==> config.mk <==
export PLATFORM = ihp-sg13g2
export DESIGN_NAME = serial_add_ctrl
export DESIGN_NICKNAME = d
export VERILOG_FILES = /design/src/rtl/serial_add_ctrl_pkg.sv /design/src/rtl/serial_add_ctrl_fa.sv /design/src/rtl/serial_add_ctrl.sv
export SDC_FILE = /design/constraint.sdc
export NUM_CORES = 1
export LEC_CHECK = 0
export BUFFER_PORTS_ARGS = -buffer_cell sg13g2_buf_2
export CAP_MARGIN = 20
export CORE_MARGIN = 20
export CORE_UTILIZATION = 51
export DETAILED_ROUTE_END_ITERATION = 12
export PLACE_DENSITY = 0.84
export SYNTH_ARGS = -nofsm -noshare
export SYNTH_HDL_FRONTEND = slang
export SYNTH_HIERARCHICAL = 1
export SYNTH_SLANG_ARGS = --single-unit
==> constraint.sdc <==
create_clock -name clk -period 0.9 [get_ports clk]
set_clock_uncertainty 0.05 [all_clocks]
set_input_delay 0.045 -clock clk [delete_from_list [all_inputs] [get_ports clk]]
set_output_delay 0.045 -clock clk [all_outputs]
set_load 0.02 [all_outputs]
==> src/rtl/serial_add_ctrl_pkg.sv <==
// Shared definitions for the bit-serial adder controller: FSM state codes and
// the default operand width.
package serial_add_ctrl_pkg;

    typedef enum logic [1:0] {
        ST_IDLE = 2'b00,
        ST_RUN  = 2'b01,
        ST_DONE = 2'b10
    } state_e;

    localparam int SA_DEFAULT_WIDTH = 8;

endpackage : serial_add_ctrl_pkg

==> src/rtl/serial_add_ctrl_fa.sv <==
// One-bit full adder cell, time-shared by the serial adder controller.
module full_adder (
    input  logic a,
    input  logic b,
    input  logic cin,
    output logic sum,
    output logic carry
);

    assign sum   = a ^ b ^ cin;
    assign carry = (a & b) | (cin & (a ^ b));

endmodule : full_adder

==> src/rtl/serial_add_ctrl.sv <==
// Bit-serial adder controller: adds two WIDTH-bit operands LSB first through a
// single full_adder. Optional macro SERIAL_ADD_OVF_EN adds a signed-overflow output.
module serial_add_ctrl
    import serial_add_ctrl_pkg::*;
#(
    parameter int WIDTH = SA_DEFAULT_WIDTH
) (
    input  logic             clk,
    input  logic             rst,
    input  logic             start,
    input  logic [WIDTH-1:0] a,
    input  logic [WIDTH-1:0] b,
    input  logic             cin,
    output logic             busy,
    output logic             done,
    output logic [WIDTH-1:0] sum,
    output logic             cout
`ifdef SERIAL_ADD_OVF_EN
    ,
    output logic             ovf
`endif
);

    localparam int                CNT_W    = (WIDTH > 1) ? $clog2(WIDTH) : 1;
    localparam logic [CNT_W-1:0] CNT_LAST = CNT_W'(WIDTH - 1);
    localparam logic [CNT_W-1:0] CNT_ONE  = CNT_W'(1);

    state_e            state_q;
    logic [WIDTH-1:0]  a_sh_q;
    logic [WIDTH-1:0]  b_sh_q;
    logic [WIDTH-1:0]  sum_sh_q;
    logic [WIDTH-1:0]  sum_sh_d;
    logic              carry_q;
    logic [CNT_W-1:0]  cnt_q;
    logic              busy_q;
    logic              done_q;
    logic [WIDTH-1:0]  sum_q;
    logic              cout_q;
    logic              fa_sum_s;
    logic              fa_carry_s;
`ifdef SERIAL_ADD_OVF_EN
    logic              ovf_q;
`endif

    full_adder u_fa (
        .a     (a_sh_q[0]),
        .b     (b_sh_q[0]),
        .cin   (carry_q),
        .sum   (fa_sum_s),
        .carry (fa_carry_s)
    );

    // Newest sum bit enters at the MSB so the final shift yields the full result.
    assign sum_sh_d = {fa_sum_s, sum_sh_q[WIDTH-1:1]};

    // Control FSM, operand/result shifting and registered handshake outputs.
    always_ff @(posedge clk) begin
        if (rst) begin
            state_q  <= ST_IDLE;
            a_sh_q   <= '0;
            b_sh_q   <= '0;
            sum_sh_q <= '0;
            carry_q  <= 1'b0;
            cnt_q    <= '0;
            busy_q   <= 1'b0;
            done_q   <= 1'b0;
            sum_q    <= '0;
            cout_q   <= 1'b0;
`ifdef SERIAL_ADD_OVF_EN
            ovf_q    <= 1'b0;
`endif
        end else begin
            done_q <= 1'b0;
            case (state_q)
                ST_IDLE: begin
                    if (start) begin
                        a_sh_q  <= a;
                        b_sh_q  <= b;
                        carry_q <= cin;
                        cnt_q   <= '0;
                        busy_q  <= 1'b1;
                        state_q <= ST_RUN;
                    end else begin
                        state_q <= ST_IDLE;
                    end
                end
                ST_RUN: begin
                    a_sh_q   <= {1'b0, a_sh_q[WIDTH-1:1]};
                    b_sh_q   <= {1'b0, b_sh_q[WIDTH-1:1]};
                    sum_sh_q <= sum_sh_d;
                    carry_q  <= fa_carry_s;
                    cnt_q    <= cnt_q + CNT_ONE;
                    if (cnt_q == CNT_LAST) begin
                        sum_q   <= sum_sh_d;
                        cout_q  <= fa_carry_s;
`ifdef SERIAL_ADD_OVF_EN
                        // carry_q here is the carry into the MSB position.
                        ovf_q   <= carry_q ^ fa_carry_s;
`endif
                        done_q  <= 1'b1;
                        state_q <= ST_DONE;
                    end else begin
                        state_q <= ST_RUN;
                    end
                end
                ST_DONE: begin
                    busy_q  <= 1'b0;
                    state_q <= ST_IDLE;
                end
                default: begin
                    busy_q  <= 1'b0;
                    state_q <= ST_IDLE;
                end
            endcase
        end
    end

    assign busy = busy_q;
    assign done = done_q;
    assign sum  = sum_q;
    assign cout = cout_q;
`ifdef SERIAL_ADD_OVF_EN
    assign ovf  = ovf_q;
`endif

endmodule : serial_add_ctrl

==> ihp-sg13g2_excerpts/config.mk <==
# Excerpt of ihp-sg13g2/config.mk
# The design's config.mk overrides what is set with ?=.
export DONT_USE_CELLS += \
sg13g2_lgcp_1 \
sg13g2_sighold \
sg13g2_slgcp_1 \
sg13g2_dfrbp_2
export IO_PLACER_V ?= Metal2
export IO_PLACER_H ?= Metal3
export MIN_ROUTING_LAYER    ?= Metal2
export MAX_ROUTING_LAYER    ?= Metal5
==> ihp-sg13g2_excerpts/tech.lef <==
# Excerpt of ihp-sg13g2/lef/sg13g2_tech.lef
LAYER Metal1
  TYPE ROUTING ;
  DIRECTION HORIZONTAL ;
  PITCH 0.42 ;
  WIDTH 0.16 ;
END Metal1
LAYER Metal2
  TYPE ROUTING ;
  DIRECTION VERTICAL ;
  PITCH 0.48 ;
  WIDTH 0.20 ;
END Metal2
LAYER Metal3
  TYPE ROUTING ;
  DIRECTION HORIZONTAL ;
  PITCH 0.42 ;
  WIDTH 0.20 ;
END Metal3
LAYER Metal4
  TYPE ROUTING ;
  DIRECTION VERTICAL ;
  PITCH 0.48 ;
  WIDTH 0.20 ;
END Metal4
LAYER Metal5
  TYPE ROUTING ;
  DIRECTION HORIZONTAL ;
  PITCH 0.42 ;
  WIDTH 0.20 ;
END Metal5
# Excerpt of ihp-sg13g2/lef/sg13g2_stdcell.lef
SITE CoreSite
  CLASS CORE ;
  SIZE 0.48 BY 3.78 ;
END CoreSite
==> ihp-sg13g2_excerpts/setRC.tcl <==
# Excerpt of ihp-sg13g2/setRC.tcl
# kohm/um and pF/um, for estimates until the routed wires are extracted.
set_layer_rc -layer Metal2 -resistance 2.53519E-03 -capacitance 1.69121E-04
set_layer_rc -layer Metal3 -resistance 1.54329E-03 -capacitance 1.82832E-04
set_layer_rc -layer Metal4 -resistance 6.31424E-04 -capacitance 1.66454E-04
set_layer_rc -layer Metal5 -resistance 6.84051E-04 -capacitance 8.57431E-05
set_wire_rc -signal -resistance 2.07259E-03 -capacitance 1.73072E-04
set_wire_rc -clock -resistance 2.48603E-03 -capacitance 1.44812E-04
==> ihp-sg13g2_excerpts/cells.lib <==
/* Excerpt of the cell library that the flow read, with its values unchanged. Cells: for some kinds
   of gate, the type with the most total area after synthesis (run 1). It also covers part of the
   worst setup path after layout (run 1). Delay tables are given for some arcs of that path.
   Everything else is left out. */
/* ihp-sg13g2/lib/sg13g2_stdcell_typ_1p20V_25C.lib */
library (sg13g2_stdcell_typ_1p20V_25C) {
  delay_model : table_lookup;
  capacitive_load_unit (1,pf);
  leakage_power_unit : "1pW";
  time_unit : "1ns";
  voltage_unit : "1V";
  nom_temperature : 25;
  nom_voltage : 1.2;
  operating_conditions (sg13g2_stdcell_typ_1p20V_25C) {
    process : 1;
    temperature : 25;
    voltage : 1.2;
  }
  lu_table_template (TIMING_DELAY_7x7ds1) {
    variable_1 : input_net_transition;
    variable_2 : total_output_net_capacitance;
  }
  cell (sg13g2_a221oi_1) {
    area : 14.5152;
    cell_leakage_power : 157.856;
    pin (Y) {
      direction : "output";
      function : "!((A1*A2)+(B1*B2)+C1)";
      max_capacitance : 0.3;
    }
    pin (A1) {
      direction : "input";
      capacitance : 0.00296655;
    }
    pin (A2) {
      direction : "input";
      capacitance : 0.00300247;
    }
    pin (B1) {
      direction : "input";
      capacitance : 0.00292453;
    }
    pin (B2) {
      direction : "input";
      capacitance : 0.00302059;
    }
    pin (C1) {
      direction : "input";
      capacitance : 0.0028559;
    }
  }
  cell (sg13g2_dfrbpq_1) {
    area : 48.9888;
    cell_leakage_power : 510.516;
    pin (Q) {
      direction : "output";
      function : "IQ";
      max_capacitance : 0.3;
    }
    pin (CLK) {
      direction : "input";
      capacitance : 0.00276968;
    }
    pin (D) {
      direction : "input";
      capacitance : 0.00141962;
    }
    pin (RESET_B) {
      direction : "input";
      capacitance : 0.00508666;
    }
    ff (IQ,IQN) {
      clear : "RESET_B'";
      clocked_on : "CLK";
      next_state : "D";
    }
  }
  cell (sg13g2_nand2_1) {
    area : 7.2576;
    cell_leakage_power : 81.2456;
    pin (Y) {
      direction : "output";
      function : "!(A*B)";
      max_capacitance : 0.3;
    }
    pin (A) {
      direction : "input";
      capacitance : 0.00288593;
    }
    pin (B) {
      direction : "input";
      capacitance : 0.00297812;
    }
  }
  cell (sg13g2_nand4_1) {
    area : 10.8864;
    pin (Y) {
      direction : "output";
      function : "!(A*B*C*D)";
      max_capacitance : 0.3;
      timing () {
        related_pin : "C";
        timing_sense : negative_unate;
        timing_type : combinational;
        cell_fall (TIMING_DELAY_7x7ds1) {
          index_1 ("0.0186, 0.0966, 0.174, 0.3294, 0.6408, 1.263, 2.5074");
          index_2 ("0.001, 0.0234, 0.039, 0.0648, 0.108, 0.18, 0.3");
          values ( \
            "0.0791897, 0.257114, 0.379621, 0.581898, 0.920276, 1.48483, 2.42468", \
            "0.10484, 0.287102, 0.410026, 0.612881, 0.951772, 1.51633, 2.45636", \
            "0.122763, 0.31317, 0.436788, 0.639716, 0.978718, 1.5433, 2.48382", \
            "0.149237, 0.359991, 0.487556, 0.692292, 1.03187, 1.59691, 2.53813", \
            "0.184844, 0.43981, 0.57861, 0.793643, 1.13878, 1.70466, 2.64554", \
            "0.231357, 0.56474, 0.728882, 0.968928, 1.3381, 1.91894, 2.86522", \
            "0.305536, 0.750595, 0.96008, 1.24848, 1.67121, 2.30329, 3.28792" \
          );
        }
      }
    }
    pin (A) {
      direction : "input";
      capacitance : 0.00287103;
    }
    pin (B) {
      direction : "input";
      capacitance : 0.00301034;
    }
    pin (C) {
      direction : "input";
      capacitance : 0.00302907;
    }
    pin (D) {
      direction : "input";
      capacitance : 0.00299934;
    }
  }
  cell (sg13g2_nor2_2) {
    area : 10.8864;
    pin (Y) {
      direction : "output";
      function : "!(A+B)";
      max_capacitance : 0.3;
      timing () {
        related_pin : "B";
        timing_sense : negative_unate;
        timing_type : combinational;
        cell_rise (TIMING_DELAY_7x7ds1) {
          index_1 ("0.0186, 0.0966, 0.174, 0.3294, 0.6408, 1.263, 2.5074");
          index_2 ("0.001, 0.0234, 0.039, 0.0648, 0.108, 0.18, 0.3");
          values ( \
            "0.0310609, 0.0993172, 0.144975, 0.219761, 0.344584, 0.552478, 0.899323", \
            "0.0515849, 0.133242, 0.179925, 0.255235, 0.380412, 0.588677, 0.935714", \
            "0.062146, 0.161613, 0.212425, 0.289809, 0.415365, 0.623506, 0.970105", \
            "0.0767924, 0.204997, 0.266687, 0.354271, 0.486423, 0.696637, 1.04305", \
            "0.0960221, 0.26652, 0.346924, 0.456857, 0.612191, 0.839146, 1.19266", \
            "0.121341, 0.34647, 0.454533, 0.599503, 0.797765, 1.07213, 1.46405", \
            "0.153764, 0.45101, 0.594452, 0.790402, 1.05603, 1.41106, 1.90204" \
          );
        }
      }
    }
    pin (A) {
      direction : "input";
      capacitance : 0.00580332;
    }
    pin (B) {
      direction : "input";
      capacitance : 0.00560432;
    }
  }
  cell (sg13g2_o21ai_1) {
    area : 9.072;
    cell_leakage_power : 126.64;
    pin (Y) {
      direction : "output";
      function : "!((A1+A2)*B1)";
      max_capacitance : 0.3;
    }
    pin (A1) {
      direction : "input";
      capacitance : 0.00337155;
    }
    pin (A2) {
      direction : "input";
      capacitance : 0.0033406;
    }
    pin (B1) {
      direction : "input";
      capacitance : 0.00320963;
    }
  }
}
### Cells and area after synthesis (run 1), for the excerpt's cell types

Cells by type:

| cell type | number | area of all instances (µm²) |
|---|---|---|
| dfrbpq_1 | 40 | 1,959.6 |
| nand2_1 | 33 | 239.5 |
| a221oi_1 | 14 | 203.2 |
| o21ai_1 | 13 | 117.9 |
| nand4_1 | 2 | 21.8 |
| nor2_2 | 1 | 10.9 |
| other types (21) | 97 | 936.1 |
| all cells | 200 | 3,488.9 |

### Slew, load and delay along the final worst setup path (run 1)

With extracted wires. A load is pins plus wire; the timer also models wire resistance, so a delay can differ from the table's value at that load.

| start of the path | value |
|---|---|
| path kind | register to register |
| clock arrival at the launching flip-flop | 0.2172 ns |

Arc by arc:

| cell type | timing arc | edge in and out | input wire delay (ns) | input slew (ns) | fanout | load capacitance (pF) | cell delay (ns) |
|---|---|---|---|---|---|---|---|
| dfrbpq_1 | CLK -> Q | rise -> rise | 0.0000 | 0.0404 | 2 | 0.0105 | 0.1944 |
| nand4_1 | C -> Y | rise -> fall | 0.0001 | 0.0518 | 3 | 0.0121 | 0.1793 |
| buf_1 | A -> X | fall -> fall | 0.0001 | 0.1635 | 1 | 0.0072 | 0.1187 |
| nor2_2 | B -> Y | fall -> rise | 0.0001 | 0.0357 | 2 | 0.0131 | 0.0741 |
| buf_8 | A -> X | rise -> rise | 0.0001 | 0.0721 | 8 | 0.0576 | 0.1039 |
| nand2_1 | B -> Y | rise -> fall | 0.0007 | 0.0422 | 1 | 0.0037 | 0.0542 |
| a21oi_1 | A1 -> Y | fall -> rise | 0.0000 | 0.0369 | 1 | 0.0026 | 0.0623 |

| at the end point | value |
|---|---|
| data arrival time | 1.0050 ns |
| data required time | 0.9406 ns |
| path slack | -0.0645 ns |

==> flow_metrics.py, run 1 <==
metrics = {
    "sta": {
        "rsz0062_at_grt": "true",
        "hold_violations": 1,
        "slew_headroom": 0.9348,
        "period_share": 1.072,
        "fmax_mhz": 1037,
        "layout_min_cycle_time_ns": 0.9645,
        "worst_pin_slew_ns": 0.1635,
        "final_max_slew_viol_count": 0,
        "setup_violations": 22,
        "drv_fanout": 0,
        "worst_slack_ns": -0.06449,
        "hold_slack_ns": -0.004775,
    },
    "placement": {
        "place_congestion": 0.4938,
        "dpl.hpwl_um": 4489,
        "portBuffers": 30,
        "postPlaceCellArea_mm2": 0.004186,
        "place_ws_ns": -0.03720,
    },
    "detailed_routing": {
        "routed_wirelength_um": 5952,
        "drtAntennaViolNets": 0,
        "wl_metal3_um": 2449,
        "wl_per_cell_um": 19.64,
        "vias": 1594,
        "drt-metal2-wl_um": 3331,
        "drtIter0Drc": 84,
        "drc": 0,
        "vias_per_cell": 5.261,
        "wl_metal4_um": 171,
        "drt-pass1-iter-count": 4,
    },
    "yosys": {
        "synth.area.top_cells": "dfrbpq_1 (56%), nand2_1 (6.9%), a221oi_1 (5.8%)",
        "ys_seq_elements": 40,
        "synth_area_mm2": 0.003489,
        "ys_types": 27,
        "netlist.area_leader.share": 0.5616,
        "synth_area_leader_cell": "dfrbpq_1",
        "yosysMostFrequentCell": "dfrbpq_1",
        "yosysSeqAreaShare": 0.5616,
        "synth_cells": 200,
        "ys_top_cells_by_count": "dfrbpq_1 (40), nand2_1 (33), inv_1 (16)",
        "ys.flop_type": "dfrbpq_1",
        "avgSynthCellArea_um2": 17.45,
        "yosysWarnings": 4,
    },
    "global_route": {
        "grt_antenna_before_repair": 0,
        "grt-ovfl-total": 0,
        "grt_pass1_wl_um": 9734,
        "grt_use_total": 0.05659,
        "grt_max_degree": 9,
        "grt_pass1_vias": 1673,
    },
    "power": {
        "pwr-share-seq": 0.706,
        "power_mw": 3.560,
        "p_int_mw": 3.004,
        "ir_drop_mv": 4.934,
        "p_leak_nw": 151.9,
        "combPwrFrac": 0.086,
        "total_switching_power_mw": 0.5555,
        "swShare": 0.1560,
        "powerDensity_mw_per_mm2": 788.6,
        "clkPwrFrac": 0.208,
    },
    "floorplan": {
        "num_rows": 21,
        "die-area_mm2": 0.01506,
        "die-width_um": 122.7,
        "initial_utilization": 0.5355,
        "tapCellCount": 0,
        "core_area_mm2": 0.006516,
        "io_pins": 31,
        "die_y_um": 122.7,
    },
    "worst_setup_path": {
        "arrival_ns": 1.01,
        "path_cells": "nand4_1, buf_1, nor2_2, buf_8, nand2_1, a21oi_1",
        "crit_path_start_kind": "flip-flop",
        "reg2reg_from": "cnt_q[2]$_SDFFE_PP0P_",
        "end_kind": "flip-flop",
        "critPathKind": "reg2reg",
        "crit_start": "cnt_q[2]$_SDFFE_PP0P_",
        "critPathRequiredTime_ns": 0.94,
        "worstPathMaxFanout": 8,
        "max_stage_delay_ns": 0.19,
        "slowest_stage": "dfrbpq_1",
    },
    "clock_tree": {
        "clkSinkCount": 40,
        "root_buffer": "buf_4",
        "clockBufferDepth": 2,
        "insertion_delay_ns": 0.22,
        "cts_buffers": 9,
        "clk_pin_slew_worst_paths_ns": 0.04,
        "cts_tree": "built",
        "htreeDepth": 3,
    },
    "cells_and_area": {
        "seq_area_mm2": 0.001963,
        "diodes": 0,
        "area_growth_pct": 29.38,
        "n_fill_cell": 305,
        "layout-drive-gt1-share": 0.2772,
        "nets": 325,
        "finish.instance_area_mm2": 0.004514,
        "multiInputGateArea_mm2": 0.001315,
    },
    "run_status": {
        "status": "finished with violations",
        "violations": "negative hold slack, negative setup slack",
    },
    "worst_hold_path": {
        "hp-start": "start",
        "min_path_type": "in2reg",
    },
    "job": {
        "maxCapViolCount": 0,
    },
}
[routing by layer]
metal | share of wire | global-route usage
Metal5 | 0 | 0
Metal4 | 0.029 | 0
Metal3 | 0.41 | 0.08268
Metal2 | 0.56 | 0.1527
[worst max-delay path, delay by kind of cell, from the launching register on]
kind | cells | cell delay [ns]
AND/OR/NAND/NOR | 3 | 0.30
buffers and inverters | 2 | 0.22
flip-flops | 1 | 0.19
AO/OA/AOI/OAI | 1 | 0.06
[repair_timing]
item / 4_1_cts / 5_1_grt
pin swaps: 12 / 5
setup buffers: 2 / 2
hold buffers: 3 / 1
hold endpoints to repair: 4 / 2
resized for setup: 9 / 11
setup endpoints to repair: 26 / 38
[per-stage QoR]
stage                     instances  hold WS [ns]  setup TNS (ns)  utilization
final                           303     -0.004775         -0.6161       0.6928
after global routing            303     -0.008414          -2.297       0.6928
after CTS                       300     -0.005411         -0.3676       0.6803
after detailed placement        286        0.1867         -0.4360       0.6424
after global placement          286        0.1839               0       0.6424
after floorplan                 239        0.1093               0            -
[registers in the layout, indices dropped and copies added (netlist names)]
signal	cells
sum_sh_q	7
cnt_q	3
sum	8
b_sh_q	8
done	1
cout	1
busy	1
state_q	2
a_sh_q	8
carry_q	1
[power groups by stage]
| stage | logic (mW) | registers (mW) | clock network [mW] |
|---|---|---|---|
| 3_5_place_dp | 0.267 | 2.54 | 0 |
| 2_1_floorplan | 0.176 | 2.54 | 0 |
| 4_1_cts | 0.292 | 2.51 | 0.766 |
| 3_3_place_gp | 0.264 | 2.54 | 0 |
| 6_report | 0.306 | 2.51 | 0.740 |
| 5_1_grt | 0.341 | 2.52 | 0.824 |
[cell type report]
class                           count  area share
Inverter                           17     0.02090
Clock buffer                        9     0.02894
Timing Repair Buffer               68      0.1596
Tie cell                           40     0.06431
Sequential cell                    40      0.4349
Multi-Input combinational cell    129      0.2914
[worst paths after layout]
| kind | end | slack (ns) | cells past startpoint |
|---|---|---|---|
| worst min-delay path | state_q[0]$_SDFF_PP0_ | -0.005 | 3 |
| worst max-delay path | sum[0]$_SDFFE_PP0P_ | -0.06 | 6 |
| worst max register to register | sum[0]$_SDFFE_PP0P_ | -0.06 | 6 |
| worst min register to register | sum[7]$_SDFFE_PP0P_ | 0.25 | 2 |
[cell usage in the layout, fill, tap and decap left out, drive strengths merged]
| master | count |
|---|---|
| buf | 73 |
| nand2 | 41 |
| tiehi | 40 |
| dfrbpq | 40 |
| a21oi | 20 |
| inv | 17 |
| nor2 | 15 |
| a221oi | 14 |
| o21ai | 13 |
| nand2b | 6 |
| nor2b | 5 |
| a22oi | 4 |
| dlygate4sd3 | 4 |
| mux2 | 3 |
| nand4 | 2 |
| nor3 | 2 |
| xnor2 | 2 |
| or2 | 1 |
| nor4 | 1 |
[cells by family (layout without fill, tap and decap cells)]
| kind of cell | count (synthesis) | in the layout | share of synthesized area |
|---|---|---|---|
| xor gates and xnor gates | 2 | 2 | 0.008321 |
| buffers and inverters | 30 | 94 | 0.06917 |
| AOI/OAI and AO/OA | 51 | 51 | 0.1659 |
| and+or+nand+nor | 73 | 73 | 0.1773 |
| DFF | 40 | 40 | 0.5616 |
| other | 1 | 40 | 0.002080 |
| muxes | 3 | 3 | 0.01560 |
Power figures use the tool's default switching activity.
==> inputs of run 2 (changes only) <==
Settings changed: CORE_MARGIN 20 to not set.
==> run 2 against run 1 <==
Against the previous run:
- wire length is 18% higher
- cell count rose by 3.3%
- global-route usage is 1.0 points higher
- combinational power up 18%
- the run ends with negative setup slack unresolved
- total power is 2.0% higher
- core utilization rose by 2.8 points
- fmax fell by 2.4%
- die area is 8.0% lower
- sequential cell count unchanged
- non-clock buffer count is 10 higher
- worst hold slack better by 0.024 ns
- count of clock-buffer cells in the layout unchanged
==> flow_metrics.py, run 2 (synthesis results as in run 1) <==
metrics = {
    "sta": {
        "worst_slack_ns": -0.08871,
        "drv_fanout": 0,
        "slew_headroom": 0.9145,
        "final_max_slew_viol_count": 0,
        "setup_violations": 33,
        "layout_min_cycle_time_ns": 0.9887,
        "hold_violations": 0,
        "fmax_mhz": 1011,
        "tns_ns": -1.164,
        "period_share": 1.099,
        "rsz0062_at_grt": "true",
        "worst_pin_slew_ns": 0.2145,
    },
    "worst_setup_path": {
        "crit_path_start_kind": "flip-flop",
        "critPathKind": "reg2reg",
        "arrival_ns": 1.04,
        "end_kind": "flip-flop",
        "worstPathMaxFanout": 4,
        "rr_worst_depth": 6,
        "critPathRequiredTime_ns": 0.95,
    },
    "floorplan": {
        "die-width_um": 117.7,
        "initial_utilization": 0.5355,
        "die_y_um": 117.7,
        "tapCellCount": 0,
        "io_pins": 31,
        "core_area_mm2": 0.006516,
        "die-area_mm2": 0.01386,
        "num_rows": 21,
    },
    "cells_and_area": {
        "area_growth_pct": 34.63,
        "utilization": 0.7210,
        "mostFrequentLayoutCells": "tiehi (40), dfrbpq_1 (38), buf_2 (33)",
        "final_cells": 313,
        "diodes": 0,
        "nets": 335,
        "layout_commonest_cell": "tiehi",
        "layout-drive-gt1-share": 0.3003,
    },
    "power": {
        "powerDensity_mw_per_mm2": 772.9,
        "power_mw": 3.631,
        "clkPwrFrac": 0.207,
        "p_int_mw": 3.032,
        "p_leak_nw": 146.2,
        "ir_drop_mv": 4.695,
        "total_switching_power_mw": 0.5981,
        "combPwrFrac": 0.100,
        "swShare": 0.1647,
        "pwr-share-seq": 0.693,
    },
    "global_route": {
        "grt_antenna_before_repair": 0,
        "grt_pass1_vias": 1650,
        "grt-ovfl-total": 0,
        "grt_use_total": 0.06663,
        "grt_pass1_wl_um": 10070,
        "grt_max_degree": 9,
    },
    "detailed_routing": {
        "drt-pass1-iter-count": 4,
        "routed_wirelength_um": 7024,
        "drtIter0Drc": 197,
        "vias": 1790,
        "vias_per_cell": 5.719,
        "drc": 0,
        "wl_per_cell_um": 22.44,
        "drtAntennaViolNets": 0,
    },
    "clock_tree": {
        "cts_tree": "built",
        "cts_buffers": 9,
        "htreeDepth": 3,
        "clkSinkCount": 40,
        "clk_pin_slew_worst_paths_ns": 0.04,
        "root_buffer": "buf_4",
        "insertion_delay_ns": 0.22,
        "clockBufferDepth": 2,
    },
    "placement": {
        "dpl.hpwl_um": 4696,
        "place_congestion": 0.4686,
        "portBuffers": 30,
        "placed_cells": 288,
    },
    "worst_hold_path": {
        "min_path_cells": 3,
        "min_path_type": "in2reg",
    },
    "job": {
        "maxCapViolCount": 0,
    },
    "run_status": {
        "violations": "negative setup slack",
        "status": "finished with violations",
    },
}
run 2: area by class of cell:
cell class	instances	area, um^2
tie cells	40	290.3
flip-flops and latches	40	1963
multi-input cells	129	1361
clock buffers	9	130.6
inverters	17	94.35
repair buffers	78	858.2
fillers	289	1818
run 2: path summary, 6_finish.rpt:
path                         start                      to  slack [ns]
min                           a[6]  a_sh_q[6]$_SDFFE_PP0P_        0.02
max reg2reg  state_q[0]$_SDFF_PP0_   cnt_q[2]$_SDFFE_PP0P_       -0.09
min reg2reg    sum[0]$_SDFFE_PP0P_     sum[0]$_SDFFE_PP0P_        0.25
max          state_q[0]$_SDFF_PP0_   cnt_q[2]$_SDFFE_PP0P_       -0.09
run 2: critical path: stages (launching register included):
cell      delay [ns]
dfrbpq_2        0.20
buf_8           0.08
nor2_2          0.03
or2_2           0.19
buf_8           0.10
o21ai_1         0.12
a21oi_1         0.10
run 2: what timing repair did:
action                                  in CTS  in global routing
resized for setup                           12                 19
pin swaps                                   14                 15
hold buffers                                 6                  1
hold endpoints to repair                     6                  1
endpoints found under the setup margin      29                 40
setup buffers                                4                  5
run 2: per-stage QoR:
stage / hold slack [ns] / area, um^2 / worst slack, ns
floorplan: 0.1093 / 3772 / 0.001169
global placement: 0.1850 / 4228 / 0.009569
detailed placement: 0.1830 / 4228 / -0.08487
CTS: 0.001574 / 4545 / -0.06324
global route: 0.001001 / 4697 / -0.1516
finish: 0.01959 / 4697 / -0.08871
run 2: power groups by stage:
stage / combinational [mW] / clock (mW) / sequential [mW]
after CTS: 0.319 / 0.763 / 2.51
after global routing: 0.395 / 0.834 / 2.52
after detailed placement: 0.284 / 0 / 2.54
after floorplan: 0.176 / 0 / 2.54
after global placement: 0.276 / 0 / 2.54
final: 0.362 / 0.751 / 2.52
run 2: routing by layer:
| layer | part of all wire | global-route usage | vias to the layer above | wire length [um] |
|---|---|---|---|---|
| Metal4 | 0.060 | 0.002058 | 2 | 420 |
| Metal2 | 0.57 | 0.1907 | 818 | 3993 |
| Metal5 | 0.00043 | 0 | - | 3 |
| Metal1 | - | - | 895 | - |
| Metal3 | 0.37 | 0.08766 | 75 | 2606 |
==> inputs of run 3 (changes only) <==
Settings changed: CORE_UTILIZATION 51 to 55, MAX_ROUTING_LAYER set to Metal4, PLACE_DENSITY 0.84 to 0.87.
Clock period 0.9 ns to 1.1 ns, I/O delays scaled along.
==> run 3 against run 2 <==
Against the previous run:
- the run now ends clean
- critical endpoint is now sum[3]$_SDFFE_PP0P_
- via count fell by 12%
- core utilization shrank 0.13 points
- first-iteration DRC count is 73% lower
- total power decreased by 21%
- die area fell by 5.1%
- sequential cell count stayed put
- sequential share of layout area up 3.7 points
==> flow_metrics.py, run 3 (synthesis results as in run 1) <==
metrics = {
    "detailed_routing": {
        "drtAntennaViolNets": 0,
        "vias_per_cell": 5.348,
        "drtIter0Drc": 54,
        "wl_per_cell_um": 19.55,
        "vias": 1567,
        "routed_wirelength_um": 5728,
        "drt-pass1-iter-count": 4,
        "drc": 0,
    },
    "cells_and_area": {
        "area_growth_pct": 23.50,
        "nets": 315,
        "utilization": 0.7197,
        "diodes": 0,
        "layout-drive-gt1-share": 0.2389,
        "mostFrequentLayoutCells": "dfrbpq_1 (40), tiehi (40), buf_2 (36)",
    },
    "placement": {
        "place_congestion": 0.5762,
        "portBuffers": 30,
        "dpl.hpwl_um": 4570,
    },
    "global_route": {
        "grt_pass1_wl_um": 9388,
        "grt_use_total": 0.09050,
        "grt_pass1_vias": 1623,
        "grt_max_degree": 9,
        "grt-ovfl-total": 0,
        "grt_antenna_before_repair": 0,
    },
    "clock_tree": {
        "insertion_delay_ns": 0.22,
        "clockBufferDepth": 2,
        "clk_pin_slew_worst_paths_ns": 0.04,
        "cts_tree": "built",
        "clkSinkCount": 40,
        "htreeDepth": 3,
        "root_buffer": "buf_4",
        "cts_buffers": 9,
    },
    "power": {
        "powerDensity_mw_per_mm2": 669.3,
        "clkPwrFrac": 0.210,
        "ir_drop_mv": 4.729,
        "swShare": 0.1558,
        "pwr-share-seq": 0.713,
        "p_leak_nw": 125.4,
        "combPwrFrac": 0.077,
        "total_switching_power_mw": 0.4493,
        "p_int_mw": 2.435,
    },
    "sta": {
        "final_max_slew_viol_count": 0,
        "worst_pin_slew_ns": 0.1921,
        "setup_violations": 0,
        "hold_violations": 0,
        "period_share": 0.9346,
        "slew_headroom": 0.9234,
        "tns_ns": 0,
        "layout_min_cycle_time_ns": 1.028,
        "rsz0062_at_grt": "false",
        "drv_fanout": 0,
        "fmax_mhz": 972.8,
    },
    "floorplan": {
        "die-area_mm2": 0.01314,
        "die_y_um": 114.6,
        "die-width_um": 114.6,
        "io_pins": 31,
        "tapCellCount": 0,
        "num_rows": 20,
        "core_area_mm2": 0.005988,
        "initial_utilization": 0.5827,
    },
    "worst_setup_path": {
        "regToRegEndpoint": "sum[3]$_SDFFE_PP0P_",
        "path_cells": "nand4_1, nand2b_2, buf_4, nand2_2, a21oi_2",
        "rr_worst_depth": 5,
        "worstPathMaxFanout": 5,
        "end_kind": "flip-flop",
        "critPathBufInv": 1,
        "max_stage_delay_ns": 0.22,
        "reg2reg_from": "cnt_q[2]$_SDFFE_PP0P_",
        "cp_top_family": "simple AND/OR/NAND/NOR gates",
        "r2r_slack_ns": 0.07,
        "arrival_ns": 1.07,
        "critPathRequiredTime_ns": 1.14,
        "slowest_stage": "nand2b_2",
        "critPathKind": "reg2reg",
        "crit_path_start_kind": "flip-flop",
    },
    "run_status": {
        "status": "finished clean",
    },
    "worst_hold_path": {
        "hp-start": "a[5]",
        "holdPathEnd": "a_sh_q[5]$_SDFFE_PP0P_",
        "min_path_type": "in2reg",
        "min_path_cells": 3,
    },
    "job": {
        "maxCapViolCount": 0,
    },
}
[run 3: cell count changes in the layout (fill, tap and decap cells not counted), sizes merged]
cell         change
dlygate4sd3      -4
buf             -16
[run 3: routing by layer]
layer	GRT usage	up-vias	routed length, um
Metal1	-	858	-
Metal2	0.1716	668	3183
Metal3	0.09768	41	2401
Metal4	0	0	143
Metal5	-	-	0
[run 3: final cells by class]
class                           count  area, um^2
Inverter                           17       94.35
Tie cell                           40       290.3
Multi-Input combinational cell    129        1283
Timing Repair Buffer               58       551.6
Fill cell                         291        1678
Clock buffer                        9       130.6
Sequential cell                    40        1960
[run 3: repair_timing]
| item | in CTS | in global routing |
|---|---|---|
| setup buffers | 0 | 3 |
| resized for setup | 0 | 4 |
| endpoints found under the setup margin | 0 | 16 |
| endpoints found under the hold margin | 5 | 0 |
| hold buffers | 3 | 0 |
[run 3: metrics by stage]
| stage | hold WS [ns] | instance area [um^2] | total power [mW] | cells | setup slack, ns |
|---|---|---|---|---|---|
| floorplan | 0.1193 | 3772 | 2.222 | 239 | 0.2012 |
| global placement | 0.1905 | 4101 | 2.279 | 278 | 0.07173 |
| detailed placement | 0.1961 | 4101 | 2.287 | 278 | 0.02612 |
| CTS | 0.01055 | 4280 | 2.891 | 290 | 0.008372 |
| global route | 0.01136 | 4309 | 2.977 | 293 | 0.01385 |
| finish | 0.02576 | 4309 | 2.884 | 293 | 0.07199 |
[run 3: worst max-delay path by stage]
stage / startpoint / to / slack (ns) / cells after the start
floorplan: state_q[0]$_SDFF_PP0_ / sum[3]$_SDFFE_PP0P_ / 0.20 / 5
global placement: state_q[0]$_SDFF_PP0_ / cnt_q[2]$_SDFFE_PP0P_ / 0.07 / 6
detailed placement: state_q[0]$_SDFF_PP0_ / b_sh_q[2]$_SDFFE_PP0P_ / 0.03 / 4
CTS: state_q[0]$_SDFF_PP0_ / b_sh_q[2]$_SDFFE_PP0P_ / 0.008 / 4
global route: state_q[0]$_SDFF_PP0_ / cnt_q[2]$_SDFFE_PP0P_ / 0.01 / 6
finish: cnt_q[2]$_SDFFE_PP0P_ / sum[3]$_SDFFE_PP0P_ / 0.07 / 5
[run 3: tightest hold or removal path: stages]
cell and delay (ns):
buf_2 0.06, o21ai_1 0.09, a221oi_1 0.06
[run 3: power by group through the flow]
stage          Clock, mW  Sequential, mW  Combinational, mW
2_1_floorplan          0            2.08              0.144
3_5_place_dp           0            2.08              0.208
3_3_place_gp           0            2.08              0.202
5_1_grt            0.669            2.06              0.249
4_1_cts            0.622            2.06              0.214
6_report           0.607            2.06              0.221
